===== src/rtl/ret_pred_fetch.sv =====
// Return-address predictor at IF with an in-order pending queue; RET_PRED_STATS_EN adds hit/miss counters.
// Latency: prediction is combinational with fetch; mispredict is registered 1 cycle after EX resolve.
// Backpressure: fetch_hold while the queue is full and a return is fetched; stall blocks enqueue.
module ret_pred_fetch #(
  parameter int DEPTH = 4,
  parameter int QIDX  = 2
) (
  input  logic            clk,
  input  logic            rst,
  input  logic            if_valid,
  input  logic [31:0]     if_instr,
  input  logic            stall,
  input  logic [31:0]     ras_top,
  input  logic            ras_empty,
  input  logic            ex_ret_valid,
  input  logic [31:0]     ex_ret_target,
  input  logic            flush,
  output logic            pred_taken,
  output logic [31:0]     pred_target,
  output logic            fetch_hold,
  output logic            mispredict,
  output logic [31:0]     correct_target,
  output logic [QIDX:0]   pending_count
`ifdef RET_PRED_STATS_EN
  ,
  output logic [31:0]     stat_hits,
  output logic [31:0]     stat_misses
`endif
);

  typedef struct packed {
    logic        taken;
    logic [31:0] target;
  } pred_ent_t;

  localparam logic [QIDX:0] FULL_CNT = (QIDX+1)'(DEPTH);

  logic [6:0]       opcode;
  logic [4:0]       rd;
  logic [4:0]       rs1;
  logic             rs1_link;
  logic             rd_link;
  logic             is_ret;
  logic             enq;
  logic             deq;
  logic             head_miss;
  logic             unused_instr_bits;
  logic [QIDX-1:0]  head;
  logic [QIDX-1:0]  tail;
  logic [DEPTH-1:0] ent_vld;
  pred_ent_t        ent_q [DEPTH];
  pred_ent_t        head_ent;

  assign opcode            = if_instr[6:0];
  assign rd                = if_instr[11:7];
  assign rs1               = if_instr[19:15];
  assign unused_instr_bits = ^{if_instr[31:20], if_instr[14:12]};

  // A jalr that links through x1/x5 as rd is a coroutine swap, not a plain return.
  assign rs1_link = (rs1 == 5'd1) || (rs1 == 5'd5);
  assign rd_link  = (rd == 5'd1) || (rd == 5'd5);
  assign is_ret   = (opcode == 7'b1100111) && rs1_link && !rd_link;

  assign fetch_hold  = if_valid & is_ret & (pending_count == FULL_CNT);
  assign enq         = if_valid & is_ret & ~stall & ~fetch_hold & ~flush;
  assign pred_taken  = enq & ~ras_empty;
  assign pred_target = pred_taken ? ras_top : 32'd0;

  assign head_ent  = ent_q[head];
  assign deq       = ex_ret_valid & ent_vld[head] & (pending_count != '0);
  assign head_miss = ~head_ent.taken | (head_ent.target != ex_ret_target);

  // Payload carries no reset; only the valid bits define occupancy.
  always_ff @(posedge clk) begin
    if (enq) begin
      ent_q[tail] <= '{taken: pred_taken, target: pred_target};
    end
  end

  always_ff @(posedge clk or negedge rst) begin
    if (!rst) begin
      head           <= '0;
      tail           <= '0;
      pending_count  <= '0;
      ent_vld        <= '0;
      mispredict     <= 1'b0;
      correct_target <= 32'd0;
    end else begin
      // EX is older than the flush, so the resolve is still reported.
      mispredict <= deq & head_miss;
      if (deq) begin
        correct_target <= ex_ret_target;
      end
      if (flush) begin
        head          <= '0;
        tail          <= '0;
        pending_count <= '0;
        ent_vld       <= '0;
      end else begin
        if (enq) begin
          tail          <= tail + 1'b1;
          ent_vld[tail] <= 1'b1;
        end
        if (deq) begin
          head          <= head + 1'b1;
          ent_vld[head] <= 1'b0;
        end
        unique case ({enq, deq})
          2'b10:   pending_count <= pending_count + 1'b1;
          2'b01:   pending_count <= pending_count - 1'b1;
          default: pending_count <= pending_count;
        endcase
      end
    end
  end

`ifdef RET_PRED_STATS_EN
  always_ff @(posedge clk or negedge rst) begin
    if (!rst) begin
      stat_hits   <= 32'd0;
      stat_misses <= 32'd0;
    end else if (deq) begin
      if (!head_miss && stat_hits != 32'hFFFF_FFFF) begin
        stat_hits <= stat_hits + 32'd1;
      end
      if (head_miss && stat_misses != 32'hFFFF_FFFF) begin
        stat_misses <= stat_misses + 32'd1;
      end
    end
  end
`endif

endmodule


===== config.mk =====
export PLATFORM = ihp-sg13g2
export DESIGN_NAME = ret_pred_fetch
export DESIGN_NICKNAME = d
export VERILOG_FILES = /design/src/rtl/ret_pred_fetch.sv
export SDC_FILE = /design/constraint.sdc
export NUM_CORES = 1
export LEC_CHECK = 0
export ABC_AREA = 1
export BUFFER_PORTS_ARGS = -buffer_cell sg13g2_buf_2
export CELL_PAD_IN_SITES_DETAIL_PLACEMENT = 2
export CELL_PAD_IN_SITES_GLOBAL_PLACEMENT = 2
export CORE_MARGIN = 24
export CORE_UTILIZATION = 39
export DETAILED_ROUTE_END_ITERATION = 12
export PLACE_DENSITY_LB_ADDON = 0.1
export SYNTH_ARGS = -nofsm -noshare
export SYNTH_HDL_FRONTEND = slang
export SYNTH_SLANG_ARGS = --single-unit

===== constraint.sdc =====
create_clock -name clk -period 2.2 [get_ports clk]
set_input_delay 0.22 -clock clk [delete_from_list [all_inputs] [get_ports clk]]
set_output_delay 0.22 -clock clk [all_outputs]
set_load 0.01 [all_outputs]

==> run_results.csv, run 1 <==
group,metric,value,unit
worst_setup_path,end_kind,"output pin",
worst_setup_path,critical_path_arrival,1.76,ns
sta,slew_headroom,80.49,%
pwr,p_per_area,399.3,nW/um^2
clocking,cts_tree,"done",
sta,worstMarginPinSlew,0.4892,ns
global_route,antenna_found_initial,0,
logic_synthesis,synthTopCellsByArea,"dfrbpq_1 53%, nand2_1 12%, o21ai_1 6.4%",
floorplanning,initial_core_util,39.79,%
clocking,clk_pin_slew,0.03,ns
clocking,cts-root-buf,"buf_8",
logic_synthesis,ys_types,27,
floorplanning,fp-row-count,53,
sta,drv_fanout,1,
pwr,p_leak,1344,nW
worst_setup_path,worst-path-max-fanout,8,
floorplanning,core,40770,sq um
clocking,cts_buffers,49,
global_route,top_usage_layer,"Metal2",
pwr,ir_drop,0.01003,V
sta,finalSetupViolations,0,
sta,whs,0.03629,ns
sta,min_period,1.982,ns
logic_synthesis,netlist_area,16220,sq um
global_route,grt_max_degree,17,
detailed_routing,drcViolationCount,0,
placement,dpl.cell_count,1413,
global_route,grt_util_metal4,0.1041,%
floorplanning,taps,0,
clocking,clockBufferDepth,3,
worst_setup_path,startpoint_type,"flop",
detailed_routing,drt-pass1-iter-count,4,
clocking,cts_sinks,176,
clocking,clk_latency,0.38,ns
layout,final_cell_mix,"258 x nand2_1, 176 x dfrbpq_1, 168 x buf_2, 141 x nor2_1, 132 x tiehi",
global_route,grtUsagemetal2,23.42,%
logic_synthesis,syn_inst,1085,
global_route,grt_pass1_wl,66.28,mm
worst_setup_path,reg2reg_depth,12,
run,maxCapViolCount,0,
detailed_routing,routed_wl,44.70,mm
logic_synthesis,ys_seq_area_share,53.15,%
floorplanning,ios,173,
layout,final_cells,1481,
logic_synthesis,yosys_warnings,1,
logic_synthesis,ys_seq_elements,176,
layout,final_common_cell,"nand2_1",
sta,rsz0062_at_grt,"true",
placement,dp_hpwl,34.77,mm
detailed_routing,drt_iter0_drc,249,
pwr,p_total,8.102,mW
hold_path,hp-class,"input pin to asynchronous set/reset pin",
global_route,use_metal3,14.84,%
worst_setup_path,worstSetupPathType,"flop to output pin",
detailed_routing,vias_per_cell,5.379,
worst_setup_path,reg2reg_setup_slack,0.34,ns
logic_synthesis,synth_top_area_share,53.15,%
layout,antenna_cells,0,
sta,final-hold-violation-count,0,
floorplanning,chipWidth,252.0,um
layout,fillCellCount,2693,
sta,clock_skew,0.004394,ns
sta,finalCritPeriodShare,90.10,%
global_route,grt_usage,9.365,%
layout,drive_above_1_share,16.48,%
clocking,htree_levels,5,
detailed_routing,ant_nets,0,
placement,port_buffers,155,
global_route,grt.overflow.total,0,
detailed_routing,vias,7967,
run_status,violations,"fanout limit",
logic_synthesis,avgSynthCellArea,14.95,sq um
logic_synthesis,yosysTopAreaCell,"dfrbpq_1",
detailed_routing,wire_per_inst,30.19,um
layout,synthToLayoutAreaGrowth,25.09,%
placement,routabilityCongestion,0.5423,
sta,slew_violations,0,
floorplanning,dieArea,63480,sq um
run_status,status,"finished with violations",
sta,max_freq,504.5,MHz
layout,finalNetCount,1570,
clocking,cts_setup_buffers,0,
global_route,grt_pass1_vias,8832,
worst_setup_path,critPathRequiredTime,1.98,ns
floorplanning,die_h,252.0,um
==> critical path: stages (launching register included) <==
cell,delay (ns)
dfrbpq_1,0.21
nor2_1,0.08
nand2_1,0.06
nand3b_1,0.09
nand2b_1,0.12
nor2_2,0.19
buf_1,0.22
nand2_1,0.25
inv_1,0.07
buf_2,0.10
==> cell families after synthesis <==
family / count (synthesis) / synth area share, %
buffers and inverters: 156 / 7.919
other: 1 / 0.04474
DFF: 176 / 53.15
xor gates and xnor gates: 9 / 0.8053
muxes: 11 / 1.230
and+or+nand+nor: 549 / 26.43
AOI/OAI and AO/OA: 183 / 10.42
==> stage by stage <==
step	cell area [sq um]	util, %	setup TNS (ns)	setup slack [ns]
after global routing	20290	49.77	-0.1513	-0.04149
after global placement	18640	45.72	0	0.3049
after floorplan	17170	-	0	0.9098
final	20290	49.77	0	0.2179
after CTS	20250	49.66	0	0.08810
after detailed placement	18640	45.72	0	0.2549
==> routing by layer <==
| layer | wire [um] | share of wire [%] |
|---|---|---|
| Metal2 | 24250 | 54 |
| Metal3 | 19860 | 44 |
| Metal4 | 594 | 1.3 |
| Metal5 | 0 | 0 |
==> what timing repair did <==
action | in CTS | in global routing
hold buffers | 1 | 2
endpoints found under the hold margin | 1 | 2
setup endpoints to repair | 0 | 10
gates resized for setup | 0 | 3
==> registers in the layout (all words and copies together) (netlist names) <==
| name | cells |
|---|---|
| mispredict | 1 |
| ent_q | 132 |
| tail | 2 |
| head | 2 |
| ent_vld | 4 |
| correct_target | 32 |
| pending_count | 3 |
==> worst paths after layout <==
check                                  startpoint            endpoint
worst max-delay path             pending_count[0]      pred_target[9]
worst min-delay path                          rst   correct_target[0]
worst max register to register            head[0]          mispredict
worst min register to register       ent_q[0][28]        ent_q[0][28]
max in group asynchronous                     rst  correct_target[22]
min in group clk                ex_ret_target[21]  correct_target[21]
==> cells in the mapped netlist (all sizes together) <==
| cell | n |
|---|---|
| nand4 | 1 |
| nor3 | 18 |
| a21oi | 62 |
| xnor2 | 9 |
| nand3b | 1 |
| inv | 93 |
| a221oi | 4 |
| nor2 | 144 |
| nand2 | 271 |
| nor2b | 62 |
| mux2 | 11 |
| buf | 63 |
| tiehi | 1 |
| o21ai | 115 |
| nand2b | 1 |
| dfrbpq | 176 |
| a22oi | 2 |
| nand3 | 51 |
==> power by group <==
part / internal [mW] / switching (mW) / total (mW)
clock network: 2.18 / 1.12 / 3.30
logic: 0.134 / 0.181 / 0.315
registers: 4.45 / 0.0323 / 4.48
==> final cells by class <==
| cell class | count | area (sq um) | area share, % |
|---|---|---|---|
| flip-flops and latches | 176 | 8622 | 42.49 |
| multi-input cells | 752 | 6320 | 31.14 |
| repair buffers | 263 | 2279 | 11.23 |
| clock buffers | 49 | 1504 | 7.412 |
| tie cells | 132 | 958.0 | 4.721 |
| inverters | 93 | 522.5 | 2.575 |
| clock inverters | 16 | 87.09 | 0.4292 |
(Power assumes the default switching activity.)
==> run 2: changes to the inputs <==
--- a/config.mk
+++ b/config.mk
@@ -10,7 +10,8 @@
 export CELL_PAD_IN_SITES_DETAIL_PLACEMENT = 2
 export CELL_PAD_IN_SITES_GLOBAL_PLACEMENT = 2
 export CORE_MARGIN = 24
-export CORE_UTILIZATION = 39
+export CORE_UTILIZATION = 40
+export CTS_BUF_LIST = sg13g2_buf_8
 export DETAILED_ROUTE_END_ITERATION = 12
 export PLACE_DENSITY_LB_ADDON = 0.1
 export SYNTH_ARGS = -nofsm -noshare
==> run 2 against run 1 <==
Compared with the run above: the run still ends with fanout limit unresolved; sequential power hardly changed; via count is 0.54% higher; clock skew is 0.0015 ns higher; clock power is 20% lower; setup slack better by 0.13 ns; power is 8.1% lower; combinational power is 2% lower; count of clock-buffer cells in the layout stayed put; maximum frequency is 7.3% higher; sequential share of layout area is 0.55 points higher; critical path type is now flop to flop; highest routed layer unchanged.
==> run_results.csv, run 2 (same netlist as run 1, synthesis figures left out) <==
group,metric,value,unit
run_status,status,"finished with violations",
run_status,violations,"fanout limit",
sta,finalSetupViolations,0,
detailed_routing,drt-pass1-iter-count,4,
pwr,ir_drop,0.01691,V
global_route,grt_usage,9.533,%
worst_setup_path,reg2reg_setup_slack,0.35,ns
detailed_routing,vias,8010,
layout,fillCellCount,2664,
clocking,clk_latency,0.31,ns
layout,finalNetCount,1584,
floorplanning,chipWidth,249.4,um
placement,port_buffers,155,
layout,final_common_cell,"nand2_1",
clocking,clk_pin_slew,0.03,ns
floorplanning,core,39530,sq um
layout,largest_register,"ent_q",
clocking,cts_resized,0,
floorplanning,die_h,249.4,um
worst_setup_path,cp_num_buf_inv,4,
pwr,p_leak,1269,nW
sta,clock_skew,0.005910,ns
worst_setup_path,critical_path_arrival,2.03,ns
hold_path,hp-class,"input pin to flop",
sta,drv_fanout,1,
worst_setup_path,worst-path-max-fanout,8,
global_route,grt_max_degree,17,
detailed_routing,wire_per_inst,29.82,um
worst_setup_path,crit_path_frequent_cell,"buf_1",
global_route,grt_pass1_wl,67.33,mm
clocking,clockBufferDepth,3,
sta,whs,0.08931,ns
placement,dp_hpwl,35.77,mm
detailed_routing,drcViolationCount,0,
run,maxCapViolCount,0,
layout,largest_reg_flops,132,
floorplanning,ios,173,
sta,slew_headroom,85.60,%
worst_setup_path,worstSetupPathType,"flop to flop",
sta,rsz0062_at_grt,"false",
detailed_routing,vias_per_cell,5.358,
sta,max_freq,541.4,MHz
clocking,cts_sinks,176,
detailed_routing,drt_iter0_drc,340,
layout,reg_top3,"ent_q: 132 flops, correct_target: 32 flops, ent_vld: 4 flops",
sta,final-hold-violation-count,0,
worst_setup_path,startpoint_type,"flop",
worst_setup_path,max_stage_delay,0.29,ns
worst_setup_path,cp_slowest_cell,"dfrbpq_1",
layout,synthToLayoutAreaGrowth,23.49,%
floorplanning,initial_core_util,41.04,%
floorplanning,taps,0,
clocking,cts_setup_buffers,0,
sta,setup-tns-final,0,ns
worst_setup_path,path_delay_family,"buffers and inverters",
sta,finalCritPeriodShare,83.96,%
clocking,cts_hold_buf,0,
sta,worstMarginPinSlew,0.3610,ns
global_route,antenna_found_initial,0,
detailed_routing,ant_nets,0,
global_route,grt_pass1_vias,9076,
placement,routabilityCongestion,0.5740,
clocking,cts_tree,"done",
worst_setup_path,end_kind,"flop",
layout,drive_above_1_share,16.19,%
floorplanning,fp-row-count,52,
pwr,p_per_area,371.7,nW/um^2
layout,antenna_cells,0,
layout,final_cell_mix,"261 x nand2_1, 176 x dfrbpq_1, 168 x buf_2, 141 x nor2_1, 132 x tiehi",
sta,slew_violations,0,
clocking,cts-root-buf,"buf_8",
detailed_routing,routed_wl,44.58,mm
clocking,cts_buffers,49,
floorplanning,dieArea,62190,sq um
sta,min_period,1.847,ns
clocking,htree_levels,5,
worst_setup_path,path_cells,"nor2_2, buf_1, a22oi_1, a21oi_2, buf_1, buf_2, buf_1, nor2_1, a21oi_1",
worst_setup_path,critPathRequiredTime,2.38,ns
global_route,grt.overflow.total,0,
## run 2: cell types whose count changed in the layout (fill, tap and decap cells not counted), sizes merged
cell,before,now
buf,309,326
dlygate4sd3,3,0
## run 2: layout make-up
cell class / count / area, sq um / area share, %
Sequential cell: 176 / 8622 / 43.04
Multi-Input combinational cell: 752 / 6309 / 31.49
Timing Repair Buffer: 277 / 2379 / 11.87
Clock buffer: 49 / 1156 / 5.769
Tie cell: 132 / 958.0 / 4.782
Inverter: 93 / 522.5 / 2.608
Clock inverter: 16 / 87.09 / 0.4347
## run 2: layer usage
metal | up-vias | track usage [%] | routed length, um
Metal1 | 4260 | - | -
Metal2 | 3671 | 22.89 | 23500
Metal3 | 79 | 15.81 | 20540
Metal4 | 0 | 0.1396 | 537
Metal5 | - | 0 | 0
## run 2: path summary, 6_finish.rpt
path / start / to / cells after the start
worst max-delay path: head[0] / correct_target[0] / 9
worst min-delay path: ras_empty / ent_q[0][32] / 2
worst max register to register: head[0] / correct_target[0] / 9
worst min register to register: ent_q[1][24] / ent_q[1][24] / 2
max in group asynchronous: rst / correct_target[25] / 3
min in group asynchronous: rst / correct_target[12] / 1
## run 2: metrics by stage
stage	utilization, %	total power, mW	std cells	cell area [sq um]	setup slack, ns
floorplan	-	4.640	1216	17170	0.9098
global placement	47.51	4.817	1429	18780	0.3348
detailed placement	47.53	4.828	1430	18790	0.2648
CTS	50.67	7.472	1495	20030	0.2909
global route	50.67	7.656	1495	20030	0.1267
finish	50.67	7.446	1495	20030	0.3528
## run 2: report_power, final
group          internal, mW  switching [mW]  total (mW)
Clock                  1.65            1.00        2.65
Sequential             4.45          0.0317        4.48
Combinational         0.131           0.176       0.308
Total                  6.24            1.21        7.45
==> run 3: changes to the inputs <==
--- a/config.mk
+++ b/config.mk
@@ -10,7 +10,7 @@
 export CELL_PAD_IN_SITES_DETAIL_PLACEMENT = 2
 export CELL_PAD_IN_SITES_GLOBAL_PLACEMENT = 2
 export CORE_MARGIN = 24
-export CORE_UTILIZATION = 40
+export CORE_UTILIZATION = 37
 export CTS_BUF_LIST = sg13g2_buf_8
 export DETAILED_ROUTE_END_ITERATION = 12
 export PLACE_DENSITY_LB_ADDON = 0.1
==> constraint.sdc (replaced) <==
create_clock -name clk -period 1.7 [get_ports clk]
set_input_delay 0.17 -clock clk [delete_from_list [all_inputs] [get_ports clk]]
set_output_delay 0.17 -clock clk [all_outputs]
set_load 0.01 [all_outputs]
==> run 3 against run 2 <==
Compared with the run above: the run still ends with fanout limit unresolved; non-clock buffer count increased by 42; clock power is 31% higher; wire length increased by 0.87%; count of clock-buffer cells in the layout is the same; sequential share of layout area decreased by 1.4 points; clock skew fell by 0.00061 ns; power is 30% higher; core utilization fell by 2.1 points; final area increased by 3.5%; global-route usage down 0.58 points; via count rose by 0.62%; hold slack lost 0.025 ns; largest cell class unchanged.
==> run_results.csv, run 3 (same netlist as run 1, synthesis figures left out) <==
group,metric,value,unit
worst_setup_path,crit_path_frequent_cell,"nor2_2",
detailed_routing,drt-pass1-iter-count,4,
floorplanning,taps,0,
worst_setup_path,critical_path_arrival,1.39,ns
detailed_routing,drcViolationCount,0,
layout,fillCellCount,2865,
layout,final_cells,1537,
worst_setup_path,max_stage_delay,0.20,ns
worst_setup_path,critPathLaunch,"pending_count[1]",
placement,port_buffers,155,
worst_setup_path,reg2reg_from,"head[0]",
layout,register_area,8629,sq um
layout,synthToLayoutAreaGrowth,27.80,%
layout,reg_top3,"ent_q: 132 flops, correct_target: 32 flops, ent_vld: 4 flops",
worst_setup_path,critPathRequiredTime,1.53,ns
layout,largest_reg_flops,132,
clocking,cts_sinks,176,
floorplanning,dieArea,66250,sq um
pwr,power_frac_seq,60.0,%
pwr,power_frac_comb,4.2,%
run_status,violations,"fanout limit",
layout,antenna_cells,0,
pwr,power.share.switching,16.42,%
detailed_routing,wire_per_inst,29.26,um
pwr,p_per_area,466.2,nW/um^2
worst_setup_path,path_delay_family,"simple AND/OR/NAND/NOR gates",
detailed_routing,vias_per_cell,5.244,
floorplanning,die_h,257.4,um
clocking,cts-root-buf,"buf_8",
placement,dpl.cell_count,1433,
hold_path,hold_start,"ex_ret_target[5]",
pwr,switchingPower,1.587,mW
floorplanning,fp-row-count,54,
sta,finalSetupViolations,0,
sta,whs,0.06430,ns
global_route,use_metal3,14.70,%
floorplanning,chipWidth,257.4,um
floorplanning,ios,173,
clocking,cts_buffers,49,
sta,clock_skew,0.005302,ns
global_route,grt_pass1_vias,9048,
worst_setup_path,cp_num_buf_inv,4,
floorplanning,core,42720,sq um
worst_setup_path,path_cells,"nor2_2, nand2_1, nand3b_1, nand2b_2, nor2_2, buf_8, buf_1, nand2_2, inv_2, buf_2",
layout,multi_input_area,6394,sq um
detailed_routing,vias,8060,
worst_setup_path,worst-path-max-fanout,8,
global_route,grt.overflow.total,0,
sta,worstMarginPinSlew,0.3053,ns
global_route,top_usage_layer,"Metal2",
detailed_routing,drt_iter0_drc,293,
hold_path,hp-class,"input pin to flop",
sta,slew_violations,0,
clocking,clk_pin_slew,0.03,ns
global_route,grt_pass1_wl,67.09,mm
run,maxCapViolCount,0,
global_route,grt_usage,8.958,%
pwr,clkPwrFrac,35.7,%
layout,final_common_cell,"nand2_1",
global_route,grt_util_metal4,0,%
detailed_routing,routed_wl,44.97,mm
worst_setup_path,startpoint_type,"flop",
sta,drv_fanout,1,
pwr,p_total,9.666,mW
worst_setup_path,end_kind,"output pin",
pwr,intPower,8.078,mW
sta,min_period,1.559,ns
sta,finalCritPeriodShare,91.71,%
worst_setup_path,worstSetupPathType,"flop to output pin",
layout,utilization,48.53,%
sta,timing.final.ws_setup,0.1410,ns
clocking,cts_tree,"done",
layout,drive_above_1_share,19.84,%
clocking,htree_levels,5,
sta,slew_headroom,87.83,%
detailed_routing,ant_nets,0,
run_status,status,"finished with violations",
pwr,p_leak,1439,nW
global_route,grt_max_degree,17,
worst_setup_path,cp_slowest_cell,"dfrbpq_2",
pwr,ir_drop,0.01267,V
global_route,grtUsagemetal2,21.84,%
layout,largest_register,"ent_q",
placement,dpl_worst_slack,0.02127,ns
placement,routabilityCongestion,0.5464,
global_route,antenna_found_initial,0,
clocking,clockBufferDepth,3,
clocking,clk_latency,0.31,ns
layout,finalNetCount,1626,
layout,final_cell_mix,"241 x nand2_1, 184 x buf_2, 172 x dfrbpq_1, 139 x nor2_1, 132 x tiehi",
sta,final-hold-violation-count,0,
floorplanning,initial_core_util,37.98,%
sta,max_freq,641.4,MHz
placement,dp_hpwl,35.53,mm
[run 3: changes by cell type in the layout (fill, tap and decap cells not counted), sizes merged]
cell         change
buf             +41
dlygate4sd3      +1
[run 3: final timing paths]
check | to | cells after the start | slack [ns]
min in group asynchronous | correct_target[5] | 1 | 0.09
worst max register to register | correct_target[8] | 10 | 0.15
worst min-delay path | correct_target[5] | 3 | 0.06
worst min register to register | ent_q[1][15] | 2 | 0.29
worst max-delay path | pred_target[20] | 10 | 0.14
max in group asynchronous | correct_target[29] | 3 | 1.11
[run 3: layout make-up]
class	count	area share [%]
Multi-Input combinational cell	752	30.84
Clock inverter	16	0.4201
Clock buffer	49	5.575
Timing Repair Buffer	319	14.39
Tie cell	132	4.621
Sequential cell	176	41.62
Inverter	93	2.538
[run 3: power groups by stage]
stage          combinational, mW  clock (mW)  sequential [mW]
2_1_floorplan              0.134           0             5.87
3_3_place_gp               0.389           0             5.85
3_5_place_dp               0.402           0             5.85
4_1_cts                    0.406        3.50             5.80
5_1_grt                    0.460        3.69             5.81
6_report                   0.408        3.46             5.80
[run 3: through the flow]
step	instance area [sq um]	TNS (ns)
2_1_floorplan	17170	0
3_3_place_gp	19020	0
3_5_place_dp	19020	0
4_1_cts	20360	-0.2725
5_1_grt	20730	-0.06396
6_report	20730	0
[run 3: worst reg2reg max path, stage by stage, from the launching register on]
cell      delay (ns)
dfrbpq_2        0.24
inv_2           0.06
nor2_1          0.16
buf_2           0.19
a22oi_1         0.10
a21oi_2         0.16
buf_8           0.13
buf_2           0.14
buf_1           0.12
nor2_1          0.05
a21oi_1         0.07
[run 3: what timing repair did]
action | CTS | global route
endpoints found under the setup margin | 31 | 57
pin swaps | 6 | 13
resized for setup | 16 | 27
hold buffers | 0 | 1
setup buffers | 6 | 32
endpoints found under the hold margin | 0 | 1
[run 3: layer usage]
metal | vias to the layer above | routed length [um]
Metal1 | 4343 | -
Metal2 | 3646 | 24080
Metal3 | 68 | 20390
Metal4 | 3 | 465
Metal5 | - | 34
